## src/rtl/sim_ctrl_arbiter.sv

```systemverilog
// sim_ctrl_arbiter: round-robin write-channel arbiter in front of the simulator-control peripheral.
module sim_ctrl_arbiter #(
   parameter int NumReq   = 2,
   parameter int BTimeout = 16
) (
   input  logic                 clk_i,
   input  logic                 rst_ni,
   input  logic [NumReq-1:0]    req_awvalid_i,
   input  logic [NumReq*32-1:0] req_awaddr_i,
   input  logic [NumReq-1:0]    req_wvalid_i,
   input  logic [NumReq*32-1:0] req_wdata_i,
   input  logic [NumReq*4-1:0]  req_be_i,
   output logic [NumReq-1:0]    req_awready_o,
   output logic [NumReq-1:0]    req_wready_o,
   output logic [NumReq-1:0]    req_bvalid_o,
   input  logic [NumReq-1:0]    req_bready_i,
   output logic [NumReq*2-1:0]  req_bresp_o,
   output logic                 sim_awvalid_o,
   output logic [31:0]          sim_awaddr_o,
   output logic                 sim_wvalid_o,
   output logic [31:0]          sim_wdata_o,
   output logic [3:0]           sim_be_o,
   input  logic                 sim_awready_i,
   input  logic                 sim_wready_i,
   input  logic                 sim_bvalid_i,
   output logic                 sim_bready_o,
   input  logic [1:0]           sim_bresp_i,
   output logic [NumReq-1:0]    grant_o,
   output logic                 busy_o
);
   localparam int IdxW = $clog2(NumReq);
   localparam int CntW = (BTimeout > 0) ? $clog2(BTimeout + 1) : 1;
   localparam logic [1:0] IDLE   = 2'd0;
   localparam logic [1:0] ISSUE  = 2'd1;
   localparam logic [1:0] WAIT_B = 2'd2;
   localparam logic [1:0] RESP   = 2'd3;

   logic [1:0]        state_q, state_d, bresp_q, bresp_d;
   logic [IdxW-1:0]   last_q, last_d, owner_q, owner_d, win, cand;
   logic [NumReq-1:0] grant_q, grant_d, elig, win_oh;
   logic [31:0]       addr_q, addr_d, data_q, data_d;
   logic [3:0]        be_q, be_d;
   logic [CntW-1:0]   cnt_q, cnt_d, cnt_inc;
   logic              found, accept, timeout, b_hs;

   assign elig = req_awvalid_i & req_wvalid_i;

   // Search starts one past the last completed owner so every requester gets a turn.
   always_comb begin
      win   = '0;
      cand  = '0;
      found = 1'b0;
      for (int k = 1; k <= NumReq; k++) begin
         cand = IdxW'((int'(last_q) + k) % NumReq);
         if (!found && elig[cand]) begin
            win   = cand;
            found = 1'b1;
         end
      end
   end

   assign win_oh  = NumReq'(1) << win;
   assign accept  = rst_ni && (state_q == IDLE) && found;
   assign cnt_inc = cnt_q + CntW'(1);
   assign timeout = (BTimeout != 0) && (cnt_inc == CntW'(BTimeout));
   assign b_hs    = (state_q == RESP) && req_bready_i[owner_q];

   always_comb begin
      state_d = state_q;
      last_d  = last_q;
      owner_d = owner_q;
      grant_d = grant_q;
      addr_d  = addr_q;
      data_d  = data_q;
      be_d    = be_q;
      bresp_d = bresp_q;
      cnt_d   = (state_q == WAIT_B) ? cnt_inc : '0;
      if (accept) begin
         state_d = ISSUE;
         owner_d = win;
         grant_d = win_oh;
         addr_d  = req_awaddr_i[32*win +: 32];
         data_d  = req_wdata_i[32*win +: 32];
         be_d    = req_be_i[4*win +: 4];
      end
      if (state_q == ISSUE && sim_awready_i && sim_wready_i) state_d = WAIT_B;
      if (state_q == WAIT_B && (sim_bvalid_i || timeout)) begin
         state_d = RESP;
         bresp_d = sim_bvalid_i ? sim_bresp_i : 2'b10;
      end
      if (b_hs) begin
         state_d = IDLE;
         last_d  = owner_q;
         grant_d = '0;
      end
   end

   always_ff @(posedge clk_i or negedge rst_ni) begin
      if (!rst_ni) begin
         state_q <= IDLE;
         last_q  <= IdxW'(NumReq - 1);
         owner_q <= '0;
         grant_q <= '0;
         addr_q  <= '0;
         data_q  <= '0;
         be_q    <= '0;
         bresp_q <= '0;
         cnt_q   <= '0;
      end else begin
         state_q <= state_d;
         last_q  <= last_d;
         owner_q <= owner_d;
         grant_q <= grant_d;
         addr_q  <= addr_d;
         data_q  <= data_d;
         be_q    <= be_d;
         bresp_q <= bresp_d;
         cnt_q   <= cnt_d;
      end
   end

   always_comb begin
      req_bresp_o = '0;
      if (state_q == RESP) req_bresp_o[2*owner_q +: 2] = bresp_q;
   end

   assign req_awready_o = accept ? win_oh : '0;
   assign req_wready_o  = accept ? win_oh : '0;
   assign req_bvalid_o  = (state_q == RESP) ? grant_q : '0;
   assign sim_awvalid_o = state_q == ISSUE;
   assign sim_wvalid_o  = state_q == ISSUE;
   assign sim_bready_o  = state_q == WAIT_B;
   assign sim_awaddr_o  = addr_q;
   assign sim_wdata_o   = data_q;
   assign sim_be_o      = be_q;
   assign grant_o       = grant_q;
   assign busy_o        = state_q != IDLE;
endmodule

```

## config.mk

```make
export PLATFORM = asap7
export DESIGN_NAME = sim_ctrl_arbiter
export DESIGN_NICKNAME = d
export VERILOG_FILES = /design/src/rtl/sim_ctrl_arbiter.sv
export SDC_FILE = /design/constraint.sdc
export NUM_CORES = 1
export LEC_CHECK = 0
export ABC_CLOCK_PERIOD_IN_PS = 280
export BUFFER_PORTS_ARGS = -buffer_cell BUFx3_ASAP7_75t_R
export CORE_AREA = 1 1 13.5 13.7
export CORNER = TC
export CTS_BUF_LIST = BUFx8_ASAP7_75t_R BUFx16f_ASAP7_75t_R
export CTS_CLUSTER_DIAMETER = 5
export CTS_CLUSTER_SIZE = 8
export DETAILED_ROUTE_END_ITERATION = 6
export DIE_AREA = 0 0 14.5 14.7
export PLACE_DENSITY = 0.79
export REMOVE_ABC_BUFFERS = 1
export SETUP_SLACK_MARGIN = 30.0
export SYNTH_ARGS = -nofsm -noshare
export SYNTH_HDL_FRONTEND = slang
export SYNTH_SLANG_ARGS = --single-unit
```

## constraint.sdc

```tcl
# times in ps, capacitances in fF
create_clock -name clk_i -period 280 [get_ports clk_i]
set_input_delay 28 -clock clk_i [delete_from_list [all_inputs] [get_ports clk_i]]
set_output_delay 28 -clock clk_i [all_outputs]
set_load 1 [all_outputs]
```

==> flow_metrics.env, run 1 <==
export IMPL_outcome="complete, no violations"
export IMPL_die_h_um=14.7
export IMPL_leakagePower_nw=78.1
export IMPL_place_gp_congestion=0.579
export IMPL_worst_ep_required_time_ps=252
export IMPL_worst_path_fanout_max=4
export IMPL_m2_usage_in_global_routing_pct=19.9
export IMPL_ys_warnings_count=1
export IMPL_chipWidth_um=14.5
export IMPL_ir_drop_v=0.00465
export IMPL_post_synth_inst_count=378
export IMPL_net_total_in_the_final_layout=989
export IMPL_finalClockSkew_ps=2.71
export IMPL_slew_limit_headroom_pct=48.5
export IMPL_power_per_cell_area_nw_per_um2=18800
export IMPL_crit_path_start_kind="flip-flop"
export IMPL_portBuffers=232
export IMPL_final_hold_violation_count=0
export IMPL_worst_setup_path_type="flip-flop to primary output"
export IMPL_grt_busiest_layer="M3"
export IMPL_antenna_diode_count=0
export IMPL_detail_route_wl_per_cell_um=2.03
export IMPL_cts_buffers=9
export IMPL_source_to_sink_clock_delay_at_the_later_pin_of_the_worst_skew_pair_ps=53
export IMPL_dr_first_iter_drc_count=237
export IMPL_yosys_cell_types_count=29
export IMPL_footprint_of_the_multi_input_gates_um2=21.1
export IMPL_hold_path_cell_count=2
export IMPL_ys_ff_latch=81
export IMPL_via_cell_ratio=6.13
export IMPL_dp_hpwl_um=1190
export IMPL_core_rowCount=46
export IMPL_placeableCoreArea_um2=155
export IMPL_clk_transition_reported_paths_ps=16
export IMPL_sequential_cell_area_fraction_in_the_yosys_report_pct=51.7
export IMPL_groute_layer_m4_usage_pct=4.11
export IMPL_postSynth_asyncResetShare_pct=100
export IMPL_cts_root_buf="BUFx8"
export IMPL_drc=0
export IMPL_syn_mean_instance_area_um2=0.157
export IMPL_max_clock_path_buffers=2
export IMPL_worstMarginPinSlew_ps=165
export IMPL_reg2regPathDepth=7
export IMPL_post_dp_cell_area_um2=83.1
export IMPL_place_detailed_instances=764
export IMPL_cts_tree="built"
export IMPL_end_kind="primary output"
export IMPL_final_cells=937
export IMPL_synthDominantCellAreaShare_pct=51.7
export IMPL_finish_instance_area_um2=99.0
export IMPL_floorplan_die_area_um2=213
export IMPL_synthDominantAreaCellType="DFFASRHQNx1"
export IMPL_fmax_mhz=3750
export IMPL_post_synth_instance_area_um2=59.4
export IMPL_setup_viol_count_final=0
export IMPL_routed_wirelength_um=1900
export IMPL_layout_area_seq_um2=30.7
export IMPL_cp_cell_sequence="AND3x2 -> OAI21x1 -> OR2x6 -> INVx8 -> BUFx12f -> BUFx6f"
export IMPL_firstDrtPassIters=4
export IMPL_fillerInstances=675
export IMPL_grt_pass1_wl_um=2830
export IMPL_crit_path_max_incr_delay_ps=61
export IMPL_slew_violations=0
export IMPL_timing_critical_path_arrival_ps=239
export IMPL_ant_nets=0
export IMPL_cts_sinks=81
export IMPL_unrepaired_setup_endpoints_after_global_routing="yes"
export IMPL_grt_util_m3_pct=21.9
export IMPL_timing_hold_worst_class="input pin to flip-flop"
export IMPL_via_count=5740
export IMPL_drv_cap=0
export IMPL_synth_flop_cell="DFFASRHQNx1"
export IMPL_period_share_pct=95.2
export IMPL_post_synth_main_area_contributors="DFFASRHQNx1 52%, AO221x1 14%, NOR2x1 10%"
export IMPL_yosys_cell_count_top_type="INVx1"
export IMPL_syn_to_final_growth_pct=66.6
export IMPL_fraction_of_layout_instances_using_a_drive_strength_above_1_pct=52.5
export IMPL_ioPinCount=233
export IMPL_grt_max_degree=82
export IMPL_grt_pass1_vias=5755
export IMPL_commonest_cells_post_synth="82 x INVx1, 81 x DFFASRHQNx1, 69 x NOR2x1, 59 x AO221x1, 13 x BUFx2"
export IMPL_grt_overflow=0
export IMPL_grt_use_total_pct=10.5
export IMPL_htreeDepth=3
export IMPL_effective_utilization_at_floorplan_pct=38.4
export IMPL_period_needed_ps=267
export IMPL_critPathSlowestCell="DFFASRHQNx1"
## state kept, by name (all words and copies together), names as in the netlist
name	flops
grant_o	2
sim_awaddr_o	32
sim_wdata_o	32
last_q	1
bresp_q	2
owner_q	1
cnt_q	5
sim_be_o	4
state_q	2
## metal layers
metal	wire length [um]	part of all wire [%]
M2	576	30
M7	0	0
M6	0	0
M4	233	12
M3	919	48
M5	168	8.9
## placed cells by master (no fill, tap or decap), drive strengths merged, types with 2 or more instances in the layout
cell type / netlist / layout
BUF: 27 / 410
INV: 84 / 88
DFFASRHQN: 81 / 81
TIEHI: 1 / 81
NOR2: 69 / 69
AO221: 68 / 68
AND3: 8 / 8
AND2: 8 / 8
NAND2: 6 / 6
AO21: 5 / 5
OAI21: 4 / 4
OA211: 4 / 4
OR3: 3 / 3
AOI21: 2 / 2
OR2: 2 / 2
## area by class of cell
class | instances | share of cell area, %
Timing Repair Buffer | 398 | 35.2
Clock buffer | 12 | 2.12
Multi-Input combinational cell | 185 | 21.3
Clock inverter | 4 | 0.221
Tap cell | 92 | 2.71
Inverter | 84 | 3.84
Tie cell | 81 | 3.58
Sequential cell | 81 | 31.0
## stage by stage
step	worst slack (ps)	total power [mW]	utilization (%)	hold slack (ps)	setup TNS, ps
floorplan	-92.1	1.13	-	1.33	-5764
global placement	40.2	1.50	53.7	54.3	0
detailed placement	35.1	1.51	53.7	54.7	0
CTS	12.6	1.83	62.3	0.0146	0
global route	3.51	1.92	63.9	1.39	0
finish	13.4	1.86	63.9	3.36	0
## report_power, final
group          switching, mW  internal, mW
clock                  0.119         0.148
combinational          0.351         0.539
sequential             0.131         0.571
total                  0.601          1.26
## worst max-delay path, delay by kind of cell, from the launching register on
kind,cells,cell delay (ps)
flops,1,61
simple gates,2,66
compound gates,1,14
buf+inv,3,41
## timing repair
item                                    4_1_cts  5_1_grt
resized for setup                            15       26
gates cloned                                  3        4
setup buffers                                 9        2
hold endpoints to repair                     70       13
endpoints found under the setup margin       11       76
hold buffers                                127       12
pin swaps                                     6        7
## worst paths after layout
kind	start	end	slack, ps
max	state_q[1]	req_awready_o[0]	13
min reg2reg	bresp_q[1]	bresp_q[1]	63
min	req_wdata_i[12]	sim_wdata_o[12]	3
min in group asynchronous	rst_ni	grant_o[1]	11
max reg2reg	state_q[1]	sim_awaddr_o[28]	14
max in group asynchronous	rst_ni	last_q	190
## kinds of logic after synthesis
logic type / Yosys count / share of synthesized area (%)
other: 1 / 0.0736
xor gates and xnor gates: 2 / 0.540
AOI/OAI and AO/OA: 85 / 20.0
buffers and inverters: 111 / 13.1
and+or+nand+nor: 98 / 14.6
DFF: 81 / 51.7
Power figures use the tool's default switching activity.
==> run 2, diff against run 1 <==
SETUP_SLACK_MARGIN = 20.0   (was 30.0)
==> flow_metrics.env, run 2 (same netlist as run 1, synthesis figures left out) <==
export IMPL_leakagePower_nw=76.7
export IMPL_reg2regPathDepth=7
export IMPL_regToRegEndpoint="sim_awaddr_o[28]"
export IMPL_unrepaired_setup_endpoints_after_global_routing="yes"
export IMPL_chipWidth_um=14.5
export IMPL_finalWorstSetupSlack_ps=13.3
export IMPL_grt_pass1_vias=5721
export IMPL_power_switching_mw=0.594
export IMPL_ir_drop_v=0.00465
export IMPL_core_rowCount=46
export IMPL_portBuffers=232
export IMPL_finalSetupTns_ps=0
export IMPL_final_core_util_pct=63.5
export IMPL_syn_to_final_growth_pct=65.5
export IMPL_worst_ep_required_time_ps=252
export IMPL_power_per_cell_area_nw_per_um2=18700
export IMPL_period_needed_ps=267
export IMPL_whs_endpoint="sim_wdata_o[12]"
export IMPL_routed_wirelength_um=1880
export IMPL_dpl_worst_slack_ps=35.1
export IMPL_place_detailed_instances=764
export IMPL_end_kind="primary output"
export IMPL_source_to_sink_clock_delay_at_the_later_pin_of_the_worst_skew_pair_ps=53
export IMPL_via_count=5770
export IMPL_placeableCoreArea_um2=155
export IMPL_p_int_mw=1.25
export IMPL_layout_common_cells="237 x BUFx3, 139 x BUFx2, 84 x INVx1"
export IMPL_effective_utilization_at_floorplan_pct=38.4
export IMPL_worst_path_fanout_max=4
export IMPL_drv_cap=0
export IMPL_die_h_um=14.7
export IMPL_final_cells=934
export IMPL_power_switching_fraction_pct=32.2
export IMPL_grt_use_total_pct=10.5
export IMPL_r2r_setup_slack_ps=14
export IMPL_via_cell_ratio=6.18
export IMPL_p_seq_share_pct=38.0
export IMPL_timing_hold_worst_class="input pin to flip-flop"
export IMPL_power_share_clock_pct=14.5
export IMPL_dr_first_iter_drc_count=247
export IMPL_cts_root_buf="BUFx8"
export IMPL_grt_overflow=0
export IMPL_max_clock_path_buffers=2
export IMPL_place_gp_congestion=0.579
export IMPL_ant_nets=0
export IMPL_net_total_in_the_final_layout=986
export IMPL_floorplan_die_area_um2=213
export IMPL_cts_buffers=9
export IMPL_antenna_diode_count=0
export IMPL_fraction_of_layout_instances_using_a_drive_strength_above_1_pct=52.1
export IMPL_layout_cells_most_common="BUFx3"
export IMPL_cts_tree="built"
export IMPL_power_total_mw=1.84
export IMPL_fmax_mhz=3750
export IMPL_slew_violations=0
export IMPL_crit_path_start_kind="flip-flop"
export IMPL_rr_startpoint="state_q[1]"
export IMPL_dp_hpwl_um=1190
export IMPL_htreeDepth=3
export IMPL_cts_sinks=81
export IMPL_period_share_pct=95.2
export IMPL_outcome="complete, no violations"
export IMPL_clk_transition_reported_paths_ps=16
export IMPL_worstMarginPinSlew_ps=170
export IMPL_pwr_share_comb_pct=47.5
export IMPL_ioPinCount=233
export IMPL_drc=0
export IMPL_grt_max_degree=82
export IMPL_worst_setup_path_type="flip-flop to primary output"
export IMPL_finalClockSkew_ps=2.80
export IMPL_hp_start="req_wdata_i[12]"
export IMPL_setup_viol_count_final=0
export IMPL_firstDrtPassIters=4
export IMPL_hold_path_cell_count=2
export IMPL_slew_limit_headroom_pct=46.7
export IMPL_grt_pass1_wl_um=2820
export IMPL_critPathLaunch="state_q[1]"
export IMPL_detail_route_wl_per_cell_um=2.01
export IMPL_timing_critical_path_arrival_ps=239
export IMPL_final_hold_violation_count=0
## run 2: area by class of cell
class | instances | area (um^2)
Tap cell | 92 | 2.68
Inverter | 84 | 3.79
Multi-Input combinational cell | 185 | 21.0
Timing Repair Buffer | 395 | 34.3
Clock inverter | 4 | 0.219
Tie cell | 81 | 3.54
Clock buffer | 12 | 2.10
Fill cell | 674 | 56.6
Sequential cell | 81 | 30.7
## run 2: worst max path at each step
| stage | to | depth (start not counted) |
|---|---|---|
| 6_report | req_awready_o[0] | 6 |
| 5_1_grt | req_awready_o[0] | 6 |
| 4_1_cts | req_wready_o[0] | 6 |
| 3_5_place_dp | sim_wdata_o[17] | 6 |
| 3_3_place_gp | sim_wdata_o[14] | 5 |
| 2_1_floorplan | grant_o[0] | 3 |
## run 2: routing by layer
layer	wire length, um	up-vias	global-route usage [%]	part of all wire, %
M1	-	2104	-	-
M2	567	2966	19.9	30
M3	912	539	21.8	49
M4	230	157	4.11	12
M5	168	2	5.65	8.9
M6	0	2	0	0
M7	0	-	0	0
## run 2: metrics by stage
step,instance area [um^2],hold slack [ps]
after detailed placement,83.1,54.7
after global routing,98.3,1.39
final,98.3,3.35
after floorplan,58.9,1.33
after CTS,96.2,0.0146
after global placement,83.1,54.3
## run 2: power by group through the flow
stage,registers [mW],logic [mW],clock network (mW)
floorplan,0.695,0.439,0
global placement,0.704,0.796,0
detailed placement,0.703,0.806,0
CTS,0.699,0.854,0.269
global route,0.710,0.917,0.280
finish,0.701,0.876,0.267
## run 2: critical path, stage by stage, from the launching register on
cell,delay [ps]
DFFASRHQNx1,60
AND3x2,36
OAI21x1,14
OR2x6,30
INVx8,9
BUFx12f,17
BUFx6f,15
## run 2: repair_timing
action	CTS	global route
pin swaps	3	3
hold buffers	127	12
setup buffers	6	3
cloned	3	3
setup endpoints to repair	4	68
gates resized for setup	14	18
hold endpoints to repair	70	13
==> run 3, diff against run 2 <==
PLACE_DENSITY = 0.66   (was 0.79)
==> flow_metrics.env, run 3 (same netlist as run 1, synthesis figures left out) <==
export IMPL_fillerInstances=740
export IMPL_die_h_um=14.7
export IMPL_detail_route_wl_per_cell_um=1.94
export IMPL_finalWorstSetupSlack_ps=21.4
export IMPL_source_to_sink_clock_delay_at_the_later_pin_of_the_worst_skew_pair_ps=53
export IMPL_dp_hpwl_um=1170
export IMPL_wirelength_m2_um=594
export IMPL_grt_overflow=0
export IMPL_syn_to_final_growth_pct=63.3
export IMPL_m3_wirelength_um=827
export IMPL_cts_buffers=9
export IMPL_place_detailed_instances=762
export IMPL_ioPinCount=233
export IMPL_max_clock_path_buffers=2
export IMPL_effective_utilization_at_floorplan_pct=38.4
export IMPL_final_cells=931
export IMPL_slew_limit_headroom_pct=45.6
export IMPL_power_total_mw=1.84
export IMPL_worst_path_fanout_max=4
export IMPL_end_kind="primary output"
export IMPL_layout_common_cells="243 x BUFx3, 138 x BUFx2, 83 x INVx1"
export IMPL_floorplan_die_area_um2=213
export IMPL_place_gp_congestion=0.555
export IMPL_clk_transition_reported_paths_ps=17
export IMPL_power_per_cell_area_nw_per_um2=18900
export IMPL_via_cell_ratio=6.11
export IMPL_crit_path_max_incr_delay_ps=61
export IMPL_fraction_of_layout_instances_using_a_drive_strength_above_1_pct=52.1
export IMPL_period_share_pct=92.3
export IMPL_path_buf_inv=2
export IMPL_layout_cells_most_common="BUFx3"
export IMPL_drv_cap=0
export IMPL_dr_first_iter_drc_count=182
export IMPL_firstDrtPassIters=4
export IMPL_grt_use_total_pct=10.1
export IMPL_critPathSlowestCell="DFFASRHQNx1"
export IMPL_unrepaired_setup_endpoints_after_global_routing="yes"
export IMPL_portBuffers=232
export IMPL_net_total_in_the_final_layout=984
export IMPL_drc=0
export IMPL_setup_viol_count_final=0
export IMPL_cts_root_buf="BUFx8"
export IMPL_outcome="complete, no violations"
export IMPL_final_hold_violation_count=0
export IMPL_antenna_diode_count=0
export IMPL_placeableCoreArea_um2=155
export IMPL_worstMarginPinSlew_ps=174
export IMPL_period_needed_ps=259
export IMPL_grt_pass1_vias=5649
export IMPL_core_rowCount=46
export IMPL_ant_nets=0
export IMPL_crit_path_start_kind="flip-flop"
export IMPL_worst_setup_path_type="flip-flop to primary output"
export IMPL_routed_wirelength_um=1800
export IMPL_worst_ep_required_time_ps=252
export IMPL_cts_tree="built"
export IMPL_fmax_mhz=3870
export IMPL_dpl_worst_slack_ps=29.9
export IMPL_m4_length_um=253
export IMPL_timing_critical_path_arrival_ps=231
export IMPL_htreeDepth=3
export IMPL_timing_hold_worst_class="input pin to flip-flop"
export IMPL_whs_ps=2.53
export IMPL_via_count=5688
export IMPL_cp_cell_sequence="AND3x2 -> OA211x2 -> BUFx12f -> BUFx3"
export IMPL_finalClockSkew_ps=2.81
export IMPL_leakagePower_nw=72.8
export IMPL_grt_pass1_wl_um=2730
export IMPL_ir_drop_v=0.00510
export IMPL_grt_max_degree=82
export IMPL_slew_violations=0
export IMPL_cpLargestDelayFamily="flip-flops"
export IMPL_cts_sinks=81
export IMPL_chipWidth_um=14.5
## run 3: worst register-to-register path: stages, from the launching register on
cell and delay, ps:
DFFASRHQNx1 60, AND3x2 36, OA211x2 37, BUFx3 25, BUFx6f 26, AO221x2 53
## run 3: repair_timing
action | 4_1_cts | 5_1_grt
pin swaps | 3 | 4
hold buffers | 129 | 9
setup buffers | 7 | 5
cloned | 4 | 0
endpoints found under the hold margin | 69 | 10
gates resized for setup | 16 | 4
endpoints found under the setup margin | 4 | 36
## run 3: layer usage
layer,part of all wire [%],global-route usage [%],up-vias
M7,0,0,-
M6,0,0,0
M5,7.0,4.60,0
M4,14,4.58,132
M3,46,19.4,511
M2,33,21.1,2946
M1,-,-,2099
## run 3: worst paths after layout
| path | startpoint | endpoint | slack [ps] | depth (start not counted) |
|---|---|---|---|---|
| max | state_q[0] | req_wready_o[1] | 21 | 4 |
| min | req_wdata_i[11] | sim_wdata_o[11] | 3 | 2 |
| max reg2reg | state_q[1] | sim_wdata_o[6] | 25 | 5 |
| min reg2reg | bresp_q[1] | bresp_q[1] | 63 | 1 |
| max in group asynchronous | rst_ni | last_q | 203 | 3 |
| min in group asynchronous | rst_ni | grant_o[1] | 8 | 3 |
## run 3: area by class of cell
| type | count | area [um^2] | share of cell area (%) |
|---|---|---|---|
| Clock buffer | 11 | 1.92 | 1.98 |
| Tap cell | 92 | 2.68 | 2.76 |
| Clock inverter | 4 | 0.233 | 0.240 |
| Tie cell | 81 | 3.54 | 3.65 |
| Inverter | 84 | 3.86 | 3.98 |
| Timing Repair Buffer | 391 | 32.8 | 33.8 |
| Sequential cell | 81 | 30.7 | 31.6 |
| Multi-Input combinational cell | 185 | 21.0 | 21.7 |
| Timing Repair inverter | 2 | 0.233 | 0.240 |
## run 3: power by group
part | internal [mW] | switching [mW]
Sequential | 0.571 | 0.130
Clock | 0.137 | 0.118
Combinational | 0.537 | 0.345
## run 3: per-stage QoR
step / util [%] / setup TNS [ps] / area (um^2)
after floorplan: - / -5764 / 58.9
after global placement: 53.4 / 0 / 82.8
after detailed placement: 53.4 / 0 / 82.8
after CTS: 61.8 / 0 / 95.8
after global routing: 62.6 / 0 / 97.0
final: 62.6 / 0 / 97.0
